Note: the PDK is modified. The flow below ran on ASAP7 with modified .lib files, in which the cells' delays, pin capacitances and power were randomly rescaled. The results are therefore not those of the original ASAP7. The other PDK files (.lef, .gds, wire RC) are unchanged.

[src/rtl/serial_adder_pkg.sv]
// Shared types and helpers for the bit-serial adder/subtractor.
package serial_adder_pkg;

    typedef enum logic [1:0] {IDLE, RUN, DONE} sa_state_t;

    function automatic int cnt_w(input int width);
        return $clog2(width);
    endfunction

endpackage

[src/rtl/serial_adder_fa_bit.sv]
// One-bit full adder: the single arithmetic slice reused every cycle by serial_adder.
module fa_bit (
    input  logic a,
    input  logic b,
    input  logic ci,
    output logic s,
    output logic co
);

    assign s  = a ^ b ^ ci;
    assign co = (a & b) | (a & ci) | (b & ci);

endmodule

[src/rtl/serial_adder.sv]
// Bit-serial WIDTH-bit add/subtract: LSB first through one full-adder slice and a carry flop,
// with a start/ready/done handshake. Results are held until the next completion.
module serial_adder
    import serial_adder_pkg::*;
#(
    parameter int WIDTH = 8
) (
    input  logic             clk,
    input  logic             rst_n,
    input  logic             start,
    input  logic [WIDTH-1:0] a,
    input  logic [WIDTH-1:0] b,
    input  logic             cin,
    input  logic             sub,
    output logic             ready,
    output logic             busy,
    output logic             done,
    output logic [WIDTH-1:0] sum,
    output logic             cout,
    output logic             overflow
);

    localparam int            CW       = cnt_w(WIDTH);
    localparam logic [CW-1:0] LAST_CNT = CW'(WIDTH - 1);

    sa_state_t        state_q, state_d;
    logic [WIDTH-1:0] opa_q, opa_d;
    logic [WIDTH-1:0] opb_q, opb_d;
    logic [WIDTH-1:0] acc_q, acc_d;
    logic [WIDTH-1:0] sum_q, sum_d;
    logic [CW-1:0]    cnt_q, cnt_d;
    logic             carry_q, carry_d;
    logic             cout_q, cout_d;
    logic             ovf_q, ovf_d;
    logic             fa_s, fa_co;

    fa_bit u_fa (
        .a  (opa_q[0]),
        .b  (opb_q[0]),
        .ci (carry_q),
        .s  (fa_s),
        .co (fa_co)
    );

    always_comb begin
        // NOTE: every _d defaults to its _q first, so no branch can leave one unassigned and infer a latch.
        state_d = state_q;
        opa_d   = opa_q;
        opb_d   = opb_q;
        acc_d   = acc_q;
        sum_d   = sum_q;
        cnt_d   = cnt_q;
        carry_d = carry_q;
        cout_d  = cout_q;
        ovf_d   = ovf_q;

        case (state_q)
            IDLE, DONE: begin
                if (start) begin
                    // Subtraction is A + ~B + 1: invert B and seed the carry with 1.
                    opa_d   = a;
                    opb_d   = sub ? ~b : b;
                    carry_d = sub ? 1'b1 : cin;
                    acc_d   = '0;
                    cnt_d   = '0;
                    state_d = RUN;
                end else begin
                    state_d = IDLE;
                end
            end
            RUN: begin
                acc_d   = {fa_s, acc_q[WIDTH-1:1]};
                opa_d   = opa_q >> 1;
                opb_d   = opb_q >> 1;
                carry_d = fa_co;
                cnt_d   = cnt_q + CW'(1);
                if (cnt_q == LAST_CNT) begin
                    // On the last bit opa_q[0]/opb_q[0] are the operand MSBs (B possibly inverted).
                    sum_d   = {fa_s, acc_q[WIDTH-1:1]};
                    cout_d  = fa_co;
                    ovf_d   = (opa_q[0] == opb_q[0]) && (fa_s != opa_q[0]);
                    cnt_d   = '0;
                    state_d = DONE;
                end
            end
            default: state_d = IDLE;
        endcase
    end

    // NOTE: sequential state uses <= so every register samples the pre-edge values of the others.
    always_ff @(posedge clk or negedge rst_n) begin
        if (!rst_n) begin
            state_q <= IDLE;
            opa_q   <= '0;
            opb_q   <= '0;
            acc_q   <= '0;
            sum_q   <= '0;
            cnt_q   <= '0;
            carry_q <= 1'b0;
            cout_q  <= 1'b0;
            ovf_q   <= 1'b0;
        end else begin
            state_q <= state_d;
            opa_q   <= opa_d;
            opb_q   <= opb_d;
            acc_q   <= acc_d;
            sum_q   <= sum_d;
            cnt_q   <= cnt_d;
            carry_q <= carry_d;
            cout_q  <= cout_d;
            ovf_q   <= ovf_d;
        end
    end

    assign ready    = (state_q != RUN);
    assign busy     = (state_q == RUN);
    assign done     = (state_q == DONE);
    assign sum      = sum_q;
    assign cout     = cout_q;
    assign overflow = ovf_q;

endmodule

[config.mk]
export PLATFORM = asap7
export DESIGN_NAME = serial_adder
export DESIGN_NICKNAME = d
export VERILOG_FILES = /design/src/rtl/serial_adder_pkg.sv /design/src/rtl/serial_adder_fa_bit.sv /design/src/rtl/serial_adder.sv
export SDC_FILE = /design/constraint.sdc
export NUM_CORES = 1
export LEC_CHECK = 0
export ABC_AREA = 1
export ABC_CLOCK_PERIOD_IN_PS = 330
export BC_NLDM_LIB_FILES = /design/modified/asap7sc7p5t_AO_RVT_FF_nldm_211120.lib /design/modified/asap7sc7p5t_INVBUF_RVT_FF_nldm_220122.lib /design/modified/asap7sc7p5t_OA_RVT_FF_nldm_211120.lib /design/modified/asap7sc7p5t_SIMPLE_RVT_FF_nldm_211120.lib /design/modified/asap7sc7p5t_SEQ_RVT_FF_nldm_220123.lib
export BUFFER_PORTS_ARGS = -buffer_cell BUFx2_ASAP7_75t_R
export CORE_MARGIN = 2.5
export CORE_UTILIZATION = 55
export CORNER = BC
export CTS_CLUSTER_SIZE = 30
export DETAILED_ROUTE_END_ITERATION = 8
export PLACE_DENSITY = 0.81
export SLEW_MARGIN = 40
export SYNTH_ARGS = -nofsm -noshare
export SYNTH_HDL_FRONTEND = slang
export SYNTH_SLANG_ARGS = --single-unit
[constraint.sdc]
# times in ps, capacitances in fF
create_clock -name clk -period 330 [get_ports clk]
set_clock_uncertainty 10 [all_clocks]
set_input_delay 33 -clock clk [delete_from_list [all_inputs] [get_ports clk]]
set_output_delay 33 -clock clk [all_outputs]
set_load 2 [all_outputs]
[asap7_excerpts/config.mk]
# Excerpt of asap7/config.mk
# A value set with ?= is a default, which the design's own settings replace.
export DONT_USE_CELLS          = *x1p*_ASAP7* *xp*_ASAP7*
export DONT_USE_CELLS          += SDF* ICG*
export PLACE_DENSITY ?= 0.60
export MIN_ROUTING_LAYER       ?= M2
export MIN_CLK_ROUTING_LAYER   ?= M4
export MAX_ROUTING_LAYER       ?= M7
[asap7_excerpts/tech.lef]
# Excerpt of asap7/lef/asap7_tech_1x_201209.lef
LAYER M1
  TYPE ROUTING ;
  DIRECTION VERTICAL ;
  PITCH 0.036 ;
  WIDTH 0.018 ;
END M1
LAYER M2
  TYPE ROUTING ;
  DIRECTION HORIZONTAL ;
  WIDTH 0.018 ;
  PITCH 0.045 0.036 ;
END M2
LAYER M3
  TYPE ROUTING ;
  DIRECTION VERTICAL ;
  PITCH 0.036 ;
  WIDTH 0.018 ;
END M3
LAYER M4
  TYPE ROUTING ;
  DIRECTION HORIZONTAL ;
  PITCH 0.048 ;
  WIDTH 0.024 ;
END M4
LAYER M5
  TYPE ROUTING ;
  DIRECTION VERTICAL ;
  PITCH 0.048 ;
  WIDTH 0.024 ;
END M5
LAYER M6
  TYPE ROUTING ;
  DIRECTION HORIZONTAL ;
  PITCH 0.064 ;
  WIDTH 0.032 ;
END M6
LAYER M7
  TYPE ROUTING ;
  DIRECTION VERTICAL ;
  PITCH 0.064 ;
  WIDTH 0.032 ;
  TYPE ROUTING ;
  DIRECTION VERTICAL ;
END M7
# Excerpt of asap7/lef/asap7sc7p5t_28_R_1x_220121a.lef
SITE asap7sc7p5t
  CLASS CORE ;
  SIZE 0.054 BY 0.270 ;
END asap7sc7p5t
[asap7_excerpts/setRC.tcl]
# Excerpt of asap7/setRC.tcl
# Resistance in kohm and capacitance in fF, per um of wire. Final timing uses extracted values instead.
set_layer_rc -layer M2 -resistance 4.62311E-02 -capacitance 1.84542E-01
set_layer_rc -layer M3 -resistance 3.63251E-02 -capacitance 1.53955E-01
set_layer_rc -layer M4 -resistance 2.03083E-02 -capacitance 1.89434E-01
set_layer_rc -layer M5 -resistance 1.93005E-02 -capacitance 1.71593E-01
set_layer_rc -layer M6 -resistance 1.18619E-02 -capacitance 1.76146E-01
set_layer_rc -layer M7 -resistance 1.25311E-02 -capacitance 1.47030E-01
set_wire_rc -signal -resistance 3.23151E-02 -capacitance 1.73323E-01
set_wire_rc -clock -resistance 5.13971E-02 -capacitance 1.44549E-01
[asap7_excerpts/modified/cells.lib]
/* modified .lib (not the original values) */
/* Excerpt of the modified library that the flow read. It holds, for a selection of cell families,
   the type with the most instances after synthesis of the first run. Some cells of the worst setup
   path after layout of the first run are included. Delay tables are given for some arcs of that
   path, cut to the rows and columns near its slews and loads. The other tables are samples, cut to
   their first index points. All files have the units and conditions of the first. Other cells,
   attributes and tables are omitted. */
/* /design/modified/asap7sc7p5t_AO_RVT_FF_nldm_211120.lib (modified) */
library (asap7sc7p5t_AO_RVT_FF_nldm_211120) {
  delay_model : table_lookup;
  capacitive_load_unit (1,ff);
  leakage_power_unit : "1pW";
  time_unit : "1ps";
  voltage_unit : "1V";
  nom_voltage : 0.77;
  lu_table_template (delay_template_7x7_x1) {
    variable_1 : input_net_transition;
    variable_2 : total_output_net_capacitance;
  }
  cell (AO22x1_ASAP7_75t_R) {
    area : 0.13122;
    leakage_power () {
      value : 68.2837;
    }
    pin (Y) {
      direction : output;
      function : "(A1 * A2) + (B1 * B2)";
      max_capacitance : 46.08;
      timing () {
        related_pin : "A1";
        timing_sense : positive_unate;
        timing_type : combinational;
        cell_rise (delay_template_7x7_x1) {
          index_1 ("5, 10, 20");
          index_2 ("0.72, 1.44, 2.88");
          values ( \
            "17.3674, 20.1445, 24.9367", \
            "18.4435, 21.217, 26.0091", \
            "20.4767, 23.2633, 28.0623" \
          );
        }
      }
    }
    pin (A1) {
      direction : input;
      capacitance : 0.448331;
    }
    pin (A2) {
      direction : input;
      capacitance : 0.48718;
    }
    pin (B1) {
      direction : input;
      capacitance : 0.474645;
    }
    pin (B2) {
      direction : input;
      capacitance : 0.503419;
    }
  }
}
/* /design/modified/asap7sc7p5t_INVBUF_RVT_FF_nldm_220122.lib (modified) */
library (asap7sc7p5t_INVBUF_RVT_FF_nldm_211120) {
  lu_table_template (delay_template_7x7_x1) {
    variable_1 : input_net_transition;
    variable_2 : total_output_net_capacitance;
  }
  cell (BUFx2_ASAP7_75t_R) {
    area : 0.0729;
    pin (Y) {
      direction : output;
      function : "A";
      max_capacitance : 92.16;
      timing () {
        related_pin : "A";
        timing_sense : positive_unate;
        timing_type : combinational;
        cell_fall (delay_template_7x7_x1) {
          index_1 ("20, 40");
          index_2 ("1.44, 2.88, 5.76");
          values ( \
            "30.5064, 34.2374, 40.6027", \
            "38.494, 42.4423, 49.0248" \
          );
        }
      }
    }
    pin (A) {
      direction : input;
      capacitance : 0.732843;
    }
  }
  cell (BUFx3_ASAP7_75t_R) {
    area : 0.08748;
    pin (Y) {
      direction : output;
      function : "A";
      max_capacitance : 92.16;
      timing () {
        related_pin : "A";
        timing_sense : positive_unate;
        timing_type : combinational;
        cell_rise (delay_template_7x7_x1) {
          index_1 ("40, 80, 160");
          index_2 ("11.52, 23.04, 46.08");
          values ( \
            "49.4204, 66.6266, 100.926", \
            "57.5328, 74.8423, 109.149", \
            "67.9068, 85.0994, 119.551" \
          );
        }
      }
    }
    pin (A) {
      direction : input;
      capacitance : 0.880762;
    }
  }
  cell (BUFx6f_ASAP7_75t_R) {
    area : 0.1458;
    leakage_power () {
      value : 326.163;
    }
    pin (Y) {
      direction : output;
      function : "A";
      max_capacitance : 184.32;
    }
    pin (A) {
      direction : input;
      capacitance : 1.69311;
    }
  }
  cell (INVx1_ASAP7_75t_R) {
    area : 0.04374;
    leakage_power () {
      value : 52.8382;
    }
    pin (Y) {
      direction : output;
      function : "!A";
      max_capacitance : 46.08;
      timing () {
        related_pin : "A";
        timing_sense : negative_unate;
        timing_type : combinational;
        cell_rise (delay_template_7x7_x1) {
          index_1 ("5, 10");
          index_2 ("0.72, 1.44, 2.88");
          values ( \
            "8.28838, 11.4399, 17.6111", \
            "10.647, 14.1236, 20.267" \
          );
        }
      }
    }
    pin (A) {
      direction : input;
      capacitance : 0.731576;
    }
  }
}
/* /design/modified/asap7sc7p5t_OA_RVT_FF_nldm_211120.lib (modified) */
library (asap7sc7p5t_OA_RVT_FF_nldm_211120) {
  lu_table_template (delay_template_7x7_x1) {
    variable_1 : input_net_transition;
    variable_2 : total_output_net_capacitance;
  }
  power_lut_template (power_template_7x7_x1) {
    variable_1 : input_transition_time;
    variable_2 : total_output_net_capacitance;
  }
  cell (OAI21x1_ASAP7_75t_R) {
    area : 0.11664;
    leakage_power () {
      value : 187.728;
    }
    pin (Y) {
      direction : output;
      function : "(!A1 * !A2) + (!B)";
      max_capacitance : 46.08;
      timing () {
        related_pin : "A1";
        timing_sense : negative_unate;
        timing_type : combinational;
        cell_rise (delay_template_7x7_x1) {
          index_1 ("5, 10, 20");
          index_2 ("0.72, 1.44");
          values ( \
            "7.77658, 9.73084", \
            "9.31211, 11.2357", \
            "11.8747, 14.254" \
          );
        }
      }
      internal_power () {
        related_pin : "B";
        when : "(!A1 * A2)";
        rise_power (power_template_7x7_x1) {
          index_1 ("5, 10, 20");
          index_2 ("0.72, 1.44, 2.88");
          values ( \
            "0.367631, 0.37474, 0.384627", \
            "0.359115, 0.363404, 0.372468", \
            "0.359217, 0.362472, 0.365863" \
          );
        }
      }
    }
    pin (A1) {
      direction : input;
      capacitance : 1.23921;
    }
    pin (A2) {
      direction : input;
      capacitance : 1.07892;
    }
    pin (B) {
      direction : input;
      capacitance : 1.37889;
    }
  }
}
/* /design/modified/asap7sc7p5t_SIMPLE_RVT_FF_nldm_211120.lib (modified) */
library (asap7sc7p5t_SIMPLE_RVT_FF_nldm_250407) {
  lu_table_template (delay_template_7x7) {
    variable_1 : input_net_transition;
    variable_2 : total_output_net_capacitance;
  }
  power_lut_template (power_template_7x7) {
    variable_1 : input_transition_time;
    variable_2 : total_output_net_capacitance;
  }
  cell (AND2x2_ASAP7_75t_R) {
    area : 0.08748;
    cell_leakage_power : 102.356;
    leakage_power () {
      value : 102.356;
    }
    pin (Y) {
      direction : output;
      function : "(A * B)";
      max_capacitance : 92.16;
      timing () {
        related_pin : "A";
        timing_sense : positive_unate;
        timing_type : combinational;
        cell_rise (delay_template_7x7) {
          index_1 ("5, 10, 20");
          index_2 ("1.44, 2.88, 5.76");
          values ( \
            "21.8431, 25.5833, 32.0351", \
            "23.3011, 27.0377, 33.481", \
            "25.9031, 29.6595, 36.1219" \
          );
        }
      }
    }
    pin (A) {
      direction : input;
      capacitance : 0.605114;
    }
    pin (B) {
      direction : input;
      capacitance : 0.617402;
    }
  }
  cell (FAx1_ASAP7_75t_R) {
    area : 0.20412;
    cell_leakage_power : 175.97;
    leakage_power () {
      value : 175.97;
    }
    pin (CON) {
      direction : output;
      function : "(!A * !B) + (!A * !CI) + (!B * !CI)";
      max_capacitance : 46.08;
      timing () {
        related_pin : "A";
        timing_sense : negative_unate;
        timing_type : combinational;
        cell_rise (delay_template_7x7) {
          index_1 ("5, 10");
          index_2 ("0.72, 1.44");
          values ( \
            "13.9056, 17.6477", \
            "15.2464, 19.0011" \
          );
        }
      }
    }
    pin (SN) {
      direction : output;
      function : "(A * B * !CI) + (A * !B * CI) + (!A * B * CI) + (!A * !B * !CI)";
      max_capacitance : 46.08;
    }
    pin (A) {
      direction : input;
      capacitance : 2.53367;
    }
    pin (B) {
      direction : input;
      capacitance : 2.78006;
    }
    pin (CI) {
      direction : input;
      capacitance : 2.0476;
    }
  }
  cell (NAND3x1_ASAP7_75t_R) {
    area : 0.16038;
    cell_leakage_power : 117.896;
    leakage_power () {
      value : 117.896;
    }
    pin (Y) {
      direction : output;
      function : "(!A) + (!B) + (!C)";
      max_capacitance : 46.08;
      timing () {
        related_pin : "A";
        timing_sense : negative_unate;
        timing_type : combinational;
        cell_rise (delay_template_7x7) {
          index_1 ("5, 10");
          index_2 ("0.72, 1.44, 2.88");
          values ( \
            "9.1972, 11.9799, 17.2427", \
            "11.2604, 13.9762, 19.2432" \
          );
        }
      }
      internal_power () {
        related_pin : "C";
        rise_power (power_template_7x7) {
          index_1 ("5, 10, 20");
          index_2 ("0.72, 1.44, 2.88");
          values ( \
            "1.09391, 1.09602, 1.09723", \
            "1.07654, 1.0785, 1.08328", \
            "1.06388, 1.06577, 1.06938" \
          );
        }
      }
    }
    pin (A) {
      direction : input;
      capacitance : 1.8753;
    }
    pin (B) {
      direction : input;
      capacitance : 1.82419;
    }
    pin (C) {
      direction : input;
      capacitance : 1.7601;
    }
  }
  cell (NOR2x1_ASAP7_75t_R) {
    area : 0.08748;
    cell_leakage_power : 44.4967;
    leakage_power () {
      value : 44.4967;
    }
    pin (Y) {
      direction : output;
      function : "(!A * !B)";
      max_capacitance : 46.08;
      timing () {
        related_pin : "A";
        timing_sense : negative_unate;
        timing_type : combinational;
        cell_fall (delay_template_7x7) {
          index_1 ("40, 80");
          index_2 ("0.72, 1.44");
          values ( \
            "25.2281, 30.6992", \
            "32.8727, 39.9013" \
          );
        }
      }
    }
    pin (A) {
      direction : input;
      capacitance : 1.29643;
    }
    pin (B) {
      direction : input;
      capacitance : 1.31399;
    }
  }
  cell (OR2x2_ASAP7_75t_R) {
    area : 0.08748;
    cell_leakage_power : 137.771;
    leakage_power () {
      value : 137.771;
    }
    pin (Y) {
      direction : output;
      function : "(A) + (B)";
      max_capacitance : 92.16;
      timing () {
        related_pin : "A";
        timing_sense : positive_unate;
        timing_type : combinational;
        cell_rise (delay_template_7x7) {
          index_1 ("5, 10");
          index_2 ("1.44, 2.88, 5.76");
          values ( \
            "21.9969, 25.6241, 32.0183", \
            "24.4004, 28.0181, 34.4242" \
          );
        }
      }
    }
    pin (A) {
      direction : input;
      capacitance : 0.775061;
    }
    pin (B) {
      direction : input;
      capacitance : 0.772257;
    }
  }
  cell (TIEHIx1_ASAP7_75t_R) {
    area : 0.04374;
    cell_leakage_power : 1.13295;
    leakage_power () {
      value : 1.13295;
    }
    pin (H) {
      direction : output;
      function : "1";
    }
  }
  cell (XNOR2x2_ASAP7_75t_R) {
    area : 0.16038;
    cell_leakage_power : 145.103;
    leakage_power () {
      value : 145.103;
    }
    pin (Y) {
      direction : output;
      function : "(A * B) + (!A * !B)";
      max_capacitance : 92.16;
      timing () {
        related_pin : "A";
        timing_sense : non_unate;
        timing_type : combinational;
        cell_rise (delay_template_7x7) {
          index_1 ("5, 10, 20");
          index_2 ("1.44, 2.88");
          values ( \
            "30.2735, 33.5839", \
            "31.9604, 35.2787", \
            "34.9128, 38.2269" \
          );
        }
      }
    }
    pin (A) {
      direction : input;
      capacitance : 1.53678;
    }
    pin (B) {
      direction : input;
      capacitance : 1.44036;
    }
  }
}
/* /design/modified/asap7sc7p5t_SEQ_RVT_FF_nldm_220123.lib (modified) */
library (asap7sc7p5t_SEQ_RVT_FF_nldm_220123) {
  lu_table_template (delay_template_7x7) {
    variable_1 : input_net_transition;
    variable_2 : total_output_net_capacitance;
  }
  power_lut_template (passive_power_template_7x1) {
    variable_1 : input_transition_time;
  }
  cell (DFFASRHQNx1_ASAP7_75t_R) {
    area : 0.37908;
    leakage_power () {
      value : 184.951;
    }
    pin (QN) {
      direction : output;
      function : "IQN";
      max_capacitance : 46.08;
      timing () {
        related_pin : "CLK";
        timing_sense : non_unate;
        timing_type : rising_edge;
        cell_rise (delay_template_7x7) {
          index_1 ("20, 40, 80");
          index_2 ("5.76, 11.52, 23.04");
          values ( \
            "57.2091, 72.8782, 102.06", \
            "60.9403, 76.6031, 105.803", \
            "65.8239, 81.4951, 110.633" \
          );
        }
      }
    }
    pin (CLK) {
      direction : input;
      capacitance : 0.558499;
      internal_power () {
        when : "(!D * !RESETN * !SETN * !QN)";
        rise_power (passive_power_template_7x1) {
          index_1 ("5, 10, 20");
          values ( \
            "0.197355, 0.194499, 0.191733" \
          );
        }
      }
    }
    pin (D) {
      direction : input;
      capacitance : 0.692006;
    }
    pin (RESETN) {
      direction : input;
      capacitance : 0.891229;
    }
    pin (SETN) {
      direction : input;
      capacitance : 1.29255;
    }
    ff (IQN,IQNN) {
      clear : "!SETN";
      clocked_on : "CLK";
      next_state : "!D";
      preset : "!RESETN";
    }
  }
}
# results with the modified .lib
Word-level counts from Yosys, hierarchy flattened
Index checks and enable logic that the tools add are counted.
{"block": "op_classes", "add_sub_neg": 1, "eq_ne": 8, "n_mux": 16, "bitwise_logic": 8, "reduce_logical": 6}
{"operator": "one-hot mux 8 bit (2 select lines)", "n": 3}
{"operator": "two-way mux 8 bit", "n": 4}
{"operator": "inverter 8 bit", "n": 1}
{"operator": "two-way mux 3 bit", "n": 2}
{"operator": "one-hot mux 3 bit (2 select lines)", "n": 1}
{"operator": "!= test 2 x 1 -> 1 bit, second input constant", "n": 2}
{"operator": "one-hot mux 2 bit (2 select lines)", "n": 1}
{"operator": "AND reduction 2 bit", "n": 2}
{"operator": "adder 3 x 1 -> 3 bit, second input constant", "n": 1}
{"operator": "bitwise AND 1 bit", "n": 3}
{"operator": "equality test 3 bit, second input constant", "n": 1}
{"operator": "two-way mux 1 bit", "n": 3}
{"operator": "equality test 2 x 1 -> 1 bit, second input constant", "n": 1}
{"operator": "equality test 2 bit, second input constant", "n": 1}
{"operator": "logical NOT 2 bit", "n": 1}
{"operator": "two-way mux 2 bit", "n": 1}
{"operator": "!= test 2 bit, second input constant", "n": 1}
{"operator": "bitwise OR 1 bit", "n": 2}
{"operator": "one-hot mux 1 bit (2 select lines)", "n": 1}
{"operator": "nonzero test 2 bit", "n": 1}
{"operator": "OR reduction 2 bit", "n": 1}
{"operator": "bitwise XOR 1 bit", "n": 2}
{"operator": "equality test 1 bit", "n": 1}
{"operator": "logical AND 1 bit", "n": 1}
{"operator": "!= test 1 bit", "n": 1}
{"block": "word_totals", "regBits": 40, "in_bits": 21, "output_inout_bits": 13, "word_cells": 48}

Logic depth before layout (Yosys ltp)
Gate-level depths: netlist of the first run.
{"block": "logic_depth", "word_depth": 4, "ltp_mapped": 7, "depth_no_buf": 5}

Hierarchy
A second synthesis of the first run with hierarchy kept.
{"block": "unflattened", "cells_unflattened": 188, "area_unflattened_um2": 30.749}
{"module": "serial_adder", "instances": 1, "cells_each": 185, "area_each_um2": 30.428, "seq_area_each_um2": 14.784}
{"module": "fa_bit", "instances": 1, "cells_each": 3, "area_each_um2": 0.321, "seq_area_each_um2": 0.000}

Worst setup path after synthesis of the first run
OpenSTA, ideal clock, no wires.
{"block": "synth_timing", "path_kind": "register -> register", "startpoint": "reg state_q[0]", "endpoint": "reg cnt_q[0]", "setup_ps": 14.0, "arrival_time_ps": 223.3, "required_time_ps": 306.0, "setup_slack_ps": 82.7, "stages_incl_launch_ff": 6, "path_buffers": 1, "path_cell_list": "DFFASRHQNx1 > NAND2x2 > OAI21x1 > INVx4 > BUFx6f > OA21x2"}
{"block": "synth_between", "elab_chain_len": 4, "elab_cells_between_ends": 8, "classes_between": "eq/ne (3); mux (1); reduce/logical (4)"}
{"element": "start: declaration", "line": "serial_adder.sv:26", "text": "sa_state_t state_q, state_d;"}
{"element": "start signal: assignment", "line": "serial_adder.sv:103", "text": "state_q <= state_d;"}
{"element": "equality test 2 bit or logical NOT 2 bit (tied branches)", "line": "serial_adder.sv:57", "text": "case (state_q)"}
{"element": "OR reduction 2 bit", "line": "serial_adder.sv:57"}
{"element": "!= test 2 bit (no line) or nonzero test 2 bit (tied branches)"}
{"element": "AND reduction 2 bit (no line)"}
{"element": "end signal: assignment", "line": "serial_adder.sv:108", "text": "cnt_q <= cnt_d;"}
{"element": "end: declaration", "line": "serial_adder.sv:31", "text": "logic [CW-1:0] cnt_q, cnt_d;"}
Several ways; a longest one is shown, not always the timed one.
A chain may end at the register's enable or synchronous reset.

Worst setup path after layout of the first run
{"block": "layout_timing", "startpoint": "reg state_q[1]", "endpoint": "out done"}
{"block": "layout_between", "elab_chain_len": 1}
{"element": "equality test 2 bit", "line": "serial_adder.sv:117", "text": "assign done = (state_q == DONE);"}
{"element": "end: declaration", "line": "serial_adder.sv:17", "text": "output logic done,"}
No other way between the ends.

Use of the excerpt's cells after synthesis of the first run
{"lib_cell": "OAI21x1", "n": 44, "area_um2": 5.132}
{"lib_cell": "DFFASRHQNx1", "n": 39, "area_um2": 14.784}
{"lib_cell": "INVx1", "n": 24, "area_um2": 1.050}
{"lib_cell": "NAND3x1", "n": 8, "area_um2": 1.283}
{"lib_cell": "XNOR2x2", "n": 8, "area_um2": 1.283}
{"lib_cell": "OR2x2", "n": 6, "area_um2": 0.525}
{"lib_cell": "BUFx6f", "n": 4, "area_um2": 0.583}
{"lib_cell": "NOR2x1", "n": 3, "area_um2": 0.262}
{"lib_cell": "BUFx2", "n": 2, "area_um2": 0.146}
{"lib_cell": "FAx1", "n": 1, "area_um2": 0.204}
{"lib_cell": "AO22x1", "n": 1, "area_um2": 0.131}
{"lib_cell": "AND2x2", "n": 1, "area_um2": 0.087}
{"lib_cell": "BUFx3", "n": 1, "area_um2": 0.087}
{"lib_cell": "TIEHIx1", "n": 1, "area_um2": 0.044}
{"lib_cell": "types not in the excerpt (13)", "n": 46, "area_um2": 5.468}
{"lib_cell": "total", "n": 189, "area_um2": 31.070}

Slew, load and delay along the final worst setup path of the first run
Loads are pin plus wire capacitance. Wire resistance can move a delay away from a plain table lookup.
{"block": "layout_path_start", "path_kind": "register -> output", "launch_clock_arrival_ps": 73.8}
{"lib_cell": "DFFASRHQNx1", "pins": "CLK to QN", "edges": "rise to rise", "wire_delay_in_ps": 0.0, "input_transition_ps": 49.2, "load_fF": 9.44, "arc_delay_ps": 71.5}
{"lib_cell": "BUFx3", "pins": "A to Y", "edges": "rise to rise", "wire_delay_in_ps": 1.0, "input_transition_ps": 64.1, "load_fF": 14.53, "arc_delay_ps": 58.3}
{"lib_cell": "NOR2x1", "pins": "A to Y", "edges": "rise to fall", "wire_delay_in_ps": 1.3, "input_transition_ps": 56.9, "load_fF": 0.85, "arc_delay_ps": 29.5}
{"lib_cell": "BUFx2", "pins": "A to Y", "edges": "fall to fall", "wire_delay_in_ps": 0.1, "input_transition_ps": 32.0, "load_fF": 2.20, "arc_delay_ps": 37.2}
{"block": "layout_path_end", "arrival_time_ps": 272.9, "required_time_ps": 287.0, "setup_slack_ps": 14.1}

# results with the modified .lib
==> results of run 1 <==
-- synthesized netlist by cell type (all sizes together) --
cell	n
AND2	1
AO21	1
AO22	1
AOI21	1
BUF	10
DFFASRHQN	39
FA	1
INV	27
NAND2	10
NAND3	8
NOR2	4
OA21	16
OA22	1
OAI21	44
OAI22	10
OR2	6
TIEHI	1
XNOR2	8
-- metal layers --
metal	GRT usage	vias to the layer above	part of all wire
M5	0.0212	0	0.065
M2	0.0971	1111	0.36
M1	-	787	-
M3	0.0898	84	0.49
M7	0	-	0
M4	0.0158	30	0.078
M6	0	0	0
-- per-stage QoR --
stage	cell area, um2	power, mW	hold slack (ps)	utilization	worst slack (ps)
detailed placement	36.0	0.741	28.2	0.663	30.9
global placement	36.0	0.737	28.1	0.662	32.7
floorplan	32.7	0.681	6.94	-	82.7
finish	38.7	0.825	-0.296	0.712	14.1
CTS	38.6	0.832	0.00683	0.711	11.0
global route	38.7	0.868	0.483	0.712	2.96
-- area by class of cell --
type	count	share of cell area
Tie cell	39	0.0441
Clock buffer	5	0.00942
Sequential cell	39	0.382
Inverter	27	0.0358
Clock inverter	3	0.00490
Timing Repair Buffer	68	0.133
Tap cell	54	0.0407
Multi-Input combinational cell	112	0.350
-- flip-flops by register name, summed over array words and instances, names as in the netlist --
| signal | cells |
|---|---|
| opb_q | 8 |
| cnt_q | 3 |
| acc_q | 7 |
| carry_q | 1 |
| overflow | 1 |
| cout | 1 |
| sum | 8 |
| state_q | 2 |
| opa_q | 8 |
-- final timing paths --
path                            startpoint  slack [ps]        to  depth (start not counted)
worst min-delay path                 rst_n        -0.3    sum[3]                          2
worst max register to register  state_q[0]          39  cnt_q[2]                          6
max in group asynchronous            rst_n         268  opa_q[6]                          2
worst max-delay path            state_q[1]          14      done                          3
worst min register to register    acc_q[4]          28    sum[3]                          1
min in group clk                       cin           4   carry_q                          5
-- power by group --
part	switching (mW)	total [mW]	internal [mW]
registers	0.0673	0.236	0.169
clock network	0.0672	0.0833	0.0160
logic	0.334	0.505	0.171
-- cells by family (layout without fill, tap and decap cells) --
kind of cell | count (synthesis) | count (layout) | share of synthesized area
XOR/XNOR | 8 | 8 | 0.0413
buffers and inverters | 37 | 103 | 0.0868
other | 1 | 39 | 0.00141
AND/OR/NAND/NOR | 29 | 29 | 0.108
flip-flops | 39 | 39 | 0.476
adder cells (fa/ha/maj) | 1 | 1 | 0.00657
AO/OA/AOI/OAI | 74 | 74 | 0.280
-- placed cells by master, fill, tap and decap left out, types with 2 or more instances in the layout --
cell type	count
NOR2x1	3
INVx3	2
BUFx2	65
NAND3x1	8
NAND2x1	7
DFFASRHQNx1	39
NAND2x2	3
BUFx3	7
OAI22x1	10
TIEHIx1	39
OA21x2	16
XNOR2x2	8
OAI21x1	44
INVx1	25
OR2x2	6
-- worst max-delay path: cells and delay by family (launching register included) --
family        cells  cell delay, ps
buf+inv           2              96
flops             1              71
simple gates      1              30
-- repair_timing --
item | 4_1_cts | 5_1_grt
endpoints found under the hold margin | 56 | 1
endpoints found under the setup margin | 1 | 0
hold buffers | 27 | 1
setup buffers | 1 | 0
==> reports/metrics.cfg, run 1 <==
[run_status]
status = finished with violations
violations = hold timing

[route]
drtPass1Iterations = 4
vias = 2012
drt-total-wl_um = 550
drc = 0
wl_m3_um = 270
dr_wl_m4_um = 43
wl_m2_um = 200
drt_iter0_drc = 62
wl_per_cell_um = 1.59
vias_per_cell = 5.80
postRouteAntennaNets = 0

[clock_network]
cts_tree = done
htreeDepth = 2
cts_resized = 0
root_buffer = BUFx2
clk_pin_slew_ps = 52
clock_path_buffers = 2
cts_made_buffers = 5
worstSkewPairLatency_ps = 74
clock-sinks = 39

[placed_design]
gp_congestion = 0.527
dp.cells = 310
dpl.hpwl_um = 402
io_buffers = 33

[final_layout]
n_antenna_cell = 0
final_cells = 347
seqCellArea_um2 = 14.8
fillerInstances = 271
layout-drive-gt1-share = 0.389
area_growth_syn_to_layout_pct = 24.5
nNetsFinal = 314
multi_input_area_um2 = 13.5

[floorplanning]
die-area_um2 = 157
die_width_um = 12.5
die_h_um = 12.5
io_pins = 34
initial_core_util = 0.572
rows = 27
core-area_um2 = 54.3

[global_route]
grt_max_degree = 40
overflow = 0
grt_pass1_vias = 1950
grt_pass1_wl_um = 927
grt_usage = 0.0459

[sta]
rsz0062_at_grt = no
fmaxAchievable_mhz = 3170
finalSetupViolations = 0
maxSlewHeadroom = 0.506
tightest_slew_ps = 158
drv_slew = 0
fin_hold_ws_ps = -0.296
finalHoldViolCount = 2
tns_ps = 0
period_needed_ps = 316
period_share = 0.957

[worst_setup_path]
arrival_ps = 273
path_cells = BUFx3, NOR2x1, BUFx2
crit_slowest_cell = DFFASRHQNx1
critPathCaptureType = output pin
crit_required_ps = 287
cp-start-kind = register
critPathMaxFanout = 8
slowest_delay_ps = 71
crit_type = reg -> out

[synth]
synth_top_area_share = 0.476
synth_area_leaders = DFFASRHQNx1 (48%), OAI21x1 (17%), OA21x2 (5.3%)
seq_area_frac_synth = 0.476
syn_area_um2 = 31.1
synth_top_area_cell = DFFASRHQNx1
synth_cells = 189
synth_cell_types = 27
ys_seq_elements = 39
synth_warnings = 1
avgSynthCellArea_um2 = 0.164

[pwr]
cellLeakagePower_nw = 23.1
vdd.ir_drop.worst_mv = 5.31
powerDensity_nw_per_um2 = 21300

[job]
cap_violations = 0

[hold_path]
holdCritPathClass = in -> async

Note: power is estimated with default switching activity, not from simulation.
==> inputs of run 2 (changes only) <==
Settings changed: CORE_UTILIZATION 55 to 50, PLACE_DENSITY 0.81 to 0.75.
# results with the modified .lib
==> reports/metrics.cfg, run 2 (synthesis gave the netlist of run 1 again) <==
[pwr]
cellLeakagePower_nw = 23.3
p_total_uw = 831
seq_power_share = 0.284
p_sw_frac = 0.566
p_int_uw = 361
vdd.ir_drop.worst_mv = 4.52
power_switching_uw = 470
p_clk_frac = 0.098
combPwrFrac = 0.618
powerDensity_nw_per_um2 = 21300

[placed_design]
io_buffers = 33
dpl.hpwl_um = 399
gp_congestion = 0.524
dp.cells = 313

[route]
drtPass1Iterations = 2
drt_iter0_drc = 24
dr_wl_m4_um = 40
vias = 2031
drc = 0
drt-total-wl_um = 555
wl_m3_um = 276
vias_per_cell = 5.79
wl_per_cell_um = 1.58
postRouteAntennaNets = 0
wl_m2_um = 204

[sta]
tightest_slew_ps = 164
finalHoldViolCount = 0
maxSlewHeadroom = 0.489
fin_hold_ws_ps = 7.18
drv_slew = 0
tns_ps = 0
rsz0062_at_grt = no
period_needed_ps = 315
finalSetupViolations = 0
period_share = 0.955
fmaxAchievable_mhz = 3170

[worst_setup_path]
worst-r2r-cell-count = 6
rrSetupSlack_ps = 28
crit_required_ps = 287
critPathTopFamily = buffers and inverters
r2r-start = state_q[0]
critPathCaptureType = output pin
slowest_delay_ps = 72
crit_slowest_cell = DFFASRHQNx1
cp_num_buf_inv = 2
arrival_ps = 272
r2r-end = cnt_q[2]
critPathMaxFanout = 8
crit_type = reg -> out
path_cells = BUFx3, NOR2x1, BUFx2
cp-start-kind = register

[clock_network]
clock-sinks = 39
cts_tree = done
clock_path_buffers = 2
root_buffer = BUFx2
cts_resized = 0
htreeDepth = 2
worstSkewPairLatency_ps = 74
cts_made_buffers = 5
clk_pin_slew_ps = 51

[final_layout]
nNetsFinal = 316
final_util = 0.658
n_antenna_cell = 0
layout-drive-gt1-share = 0.393
final_common_cell = BUFx2
layout_common_cells = BUFx2 (66), OAI21x1 (44), DFFASRHQNx1 (39), TIEHIx1 (39), INVx1 (25)
area_growth_syn_to_layout_pct = 25.4
final_cells = 351

[floorplanning]
die-area_um2 = 166
initial_core_util = 0.525
io_pins = 34
rows = 28
die_width_um = 12.9
core-area_um2 = 59.2
die_h_um = 12.9

[global_route]
grt_pass1_wl_um = 939
grt_usage = 0.0436
grt_max_degree = 40
overflow = 0
grt_pass1_vias = 1934

[hold_path]
holdCritPathClass = in -> reg
min_from = b[2]
holdPathEnd = opb_q[2]
hold-path-cell-count = 4

[job]
cap_violations = 0

[run_status]
status = complete, no violations

-- run 2: cell type report --
type                       instances  area (um2)
timing repair buffer              70        5.35
tie                               39        1.71
sequential                        39        14.8
tap                               56        1.63
multi-input combinational        112        13.5
inverter                          27        1.39
clock buffer                       5       0.365
fill                             340        20.2
clock inverter                     3       0.190
-- run 2: how the worst max path moves through the flow --
stage                from        to  slack, ps  cells past startpoint
6_report       state_q[1]      done         15                      3
3_5_place_dp   state_q[0]  cnt_q[2]         56                      5
4_1_cts        state_q[1]      done         12                      3
5_1_grt        state_q[1]      done          6                      3
3_3_place_gp   state_q[0]  cnt_q[2]         59                      5
2_1_floorplan  state_q[0]  cnt_q[0]         83                      5
-- run 2: per-stage QoR --
step,instance area [um2],setup WS [ps]
after floorplan,32.7,82.7
after global placement,36.2,59.0
after detailed placement,36.2,56.3
after CTS,38.9,12.4
after global routing,39.0,5.59
final,39.0,14.8
-- run 2: what timing repair did --
item                       in CTS  in global routing
hold buffers                   28                  1
setup buffers                   1                  0
hold endpoints to repair       56                  1
setup endpoints to repair       1                  0
-- run 2: power by group through the flow --
stage	clock (mW)	combinational, mW	sequential, mW
detailed placement	0	0.501	0.247
global placement	0	0.498	0.246
floorplan	0	0.448	0.233
global route	0.0893	0.543	0.241
CTS	0.0846	0.517	0.236
finish	0.0819	0.513	0.236
-- run 2: worst min-delay path: cells and delay by family --
kind | cells | cell delay [ps]
AOI/OAI and AO/OA | 1 | 7
xor gates and xnor gates | 1 | 26
buffers and inverters | 2 | 39
-- run 2: metal layers --
metal | GRT usage | up-vias | share of wire
M7 | 0 | - | 0
M6 | 0 | 0 | 0
M5 | 0.0189 | 0 | 0.059
M3 | 0.0835 | 87 | 0.50
M1 | - | 791 | -
M4 | 0.0156 | 28 | 0.072
M2 | 0.0947 | 1125 | 0.37
==> inputs of run 3 (changes only) <==
Settings changed: CORE_MARGIN 2.5 to default, PLACE_DENSITY 0.75 to 0.76, SYNTH_HIERARCHICAL from default to 1, SYNTH_MINIMUM_KEEP_SIZE from default to 0.
# results with the modified .lib
==> reports/metrics.cfg, run 3 <==
[run_status]
status = complete, no violations

[worst_setup_path]
crit_slowest_cell = DFFASRHQNx1
arrival_ps = 279
rrSetupSlack_ps = 32
critPathMaxFanout = 8
startpoint = state_q[1]
path_cells = BUFx3, NOR2x1, BUFx2
cp-start-kind = register
r2r-start = state_q[0]
critPathCaptureType = output pin
r2r-end = opa_q[3]
worst-r2r-cell-count = 7
crit_required_ps = 287
crit_end = done
slowest_delay_ps = 77
crit_type = reg -> out

[floorplanning]
core-area_um2 = 58.8
die-area_um2 = 96.9
io_pins = 34
rows = 28
die_width_um = 9.84
initial_core_util = 0.523
die_h_um = 9.84

[synth]
synth_warnings = 33
synth_common_cells = DFFASRHQNx1 (39), OAI21x1 (39), INVx1 (30)
synth_cells = 188
synth-compound-area-share = 0.267
synth_area_leaders = DFFASRHQNx1 (48%), OAI21x1 (15%), OAI22x1 (4.7%)
yosys.area_share.simple = 0.0896
syn_area_um2 = 30.7
synth_cell_types = 29
synth_top_area_cell = DFFASRHQNx1
avgSynthCellArea_um2 = 0.164
ys_seq_elements = 39
synth-async-reset-ratio = 1.00
synth_xor_area_frac = 0.0522
synth_top_area_share = 0.481
yosys_most_used_dff = DFFASRHQNx1
synth_comb_area_leader = compound AO/OA/AOI/OAI gates
synth_adder_area_share = 0.00664
seq_area_frac_synth = 0.481

[final_layout]
final_area_um2 = 38.2
final_cells = 342
layout-drive-gt1-share = 0.360
nNetsFinal = 307
area_growth_syn_to_layout_pct = 24.1
final_common_cell = BUFx2
n_antenna_cell = 0
final_util = 0.649
layout_common_cells = BUFx2 (59), OAI21x1 (39), DFFASRHQNx1 (39), TIEHIx1 (39), INVx1 (32)

[sta]
maxSlewHeadroom = 0.503
rsz0062_at_grt = no
drv_slew = 0
period_share = 0.976
finalHoldViolCount = 0
tns_ps = 0
fin_hold_ws_ps = 1.42
finalSetupViolations = 0
fmaxAchievable_mhz = 3110
period_needed_ps = 322
tightest_slew_ps = 159

[placed_design]
gp_congestion = 0.508
dp.cells = 309
placed_area_um2 = 35.6
dpl.hpwl_um = 372
io_buffers = 33

[route]
vias = 2040
wl_m3_um = 259
drt_iter0_drc = 27
drt-total-wl_um = 509
vias_per_cell = 5.96
wl_m2_um = 186
dr_wl_m4_um = 39
wl_per_cell_um = 1.49
postRouteAntennaNets = 0
drc = 0
routed.top_layer = M5
drtPass1Iterations = 3

[clock_network]
root_buffer = BUFx2
worstSkewPairLatency_ps = 72
clock-sinks = 39
cts_made_buffers = 5
htreeDepth = 2
clk_pin_slew_ps = 45
cts_resized = 0
clock_path_buffers = 2
cts_tree = done

[global_route]
overflow = 0
grt_usage = 0.0717
grt_pass1_vias = 2002
grt_max_degree = 40
grt_pass1_wl_um = 900

[pwr]
powerDensity_nw_per_um2 = 21500
cellLeakagePower_nw = 22.0
vdd.ir_drop.worst_mv = 4.69

[job]
cap_violations = 0

[hold_path]
holdCritPathClass = in -> reg

run 3: logic make-up (layout without fill, tap and decap cells):
family / count (synthesis) / count (layout)
AOI/OAI and AO/OA: 69 / 69
xor gates and xnor gates: 10 / 10
adders and majority gates: 1 / 1
buffers and inverters: 46 / 106
DFF: 39 / 39
other: 1 / 39
and+or+nand+nor: 22 / 22
run 3: worst min-delay path by stage:
stage | startpoint | to | slack (ps) | depth (start not counted)
after detailed placement | opa_q[3] | opa_q[3] | 27 | 1
final | a[6] | opa_q[6] | 1 | 5
after floorplan | rst_n | acc_q[1] | 7 | 0
after global routing | a[5] | opa_q[5] | 0.4 | 5
after global placement | opa_q[2] | opa_q[2] | 27 | 1
after CTS | a[6] | opa_q[6] | 0.3 | 5
run 3: final cells by class:
cell class	count	area [um2]
Timing Repair Buffer	63	4.84
Tie cell	39	1.71
Sequential cell	39	14.8
Clock buffer	6	0.510
Tap cell	56	1.63
Inverter	35	1.82
Clock inverter	2	0.0875
Multi-Input combinational cell	102	12.8
Fill cell	313	20.6
run 3: timing repair:
action,CTS,global route
setup buffers,3,0
hold buffers,21,1
hold endpoints to repair,56,1
endpoints found under the setup margin,1,0
run 3: critical path: cells and delay by family, from the launching register on:
family / cells / cell delay [ps]
and+or+nand+nor: 1 / 29
buffers and inverters: 2 / 97
DFF: 1 / 77
run 3: power by group:
| group | switching [mW] | internal (mW) | total [mW] |
|---|---|---|---|
| clock network | 0.0633 | 0.0201 | 0.0834 |
| logic | 0.333 | 0.171 | 0.504 |
| registers | 0.0692 | 0.162 | 0.231 |
run 3: routing by layer:
layer  vias to the layer above  global-route usage
M1                         761                   -
M4                          30              0.0221
M6                           0                   0
M7                           -                   0
M5                           0              0.0273
M2                        1142               0.159
M3                         107               0.143
run 3: metrics by stage:
| step | setup slack [ps] | power, mW |
|---|---|---|
| final | 8.08 | 0.819 |
| after global placement | 54.8 | 0.719 |
| after CTS | 6.18 | 0.822 |
| after detailed placement | 49.0 | 0.725 |
| after floorplan | 98.8 | 0.667 |
| after global routing | 0.102 | 0.857 |
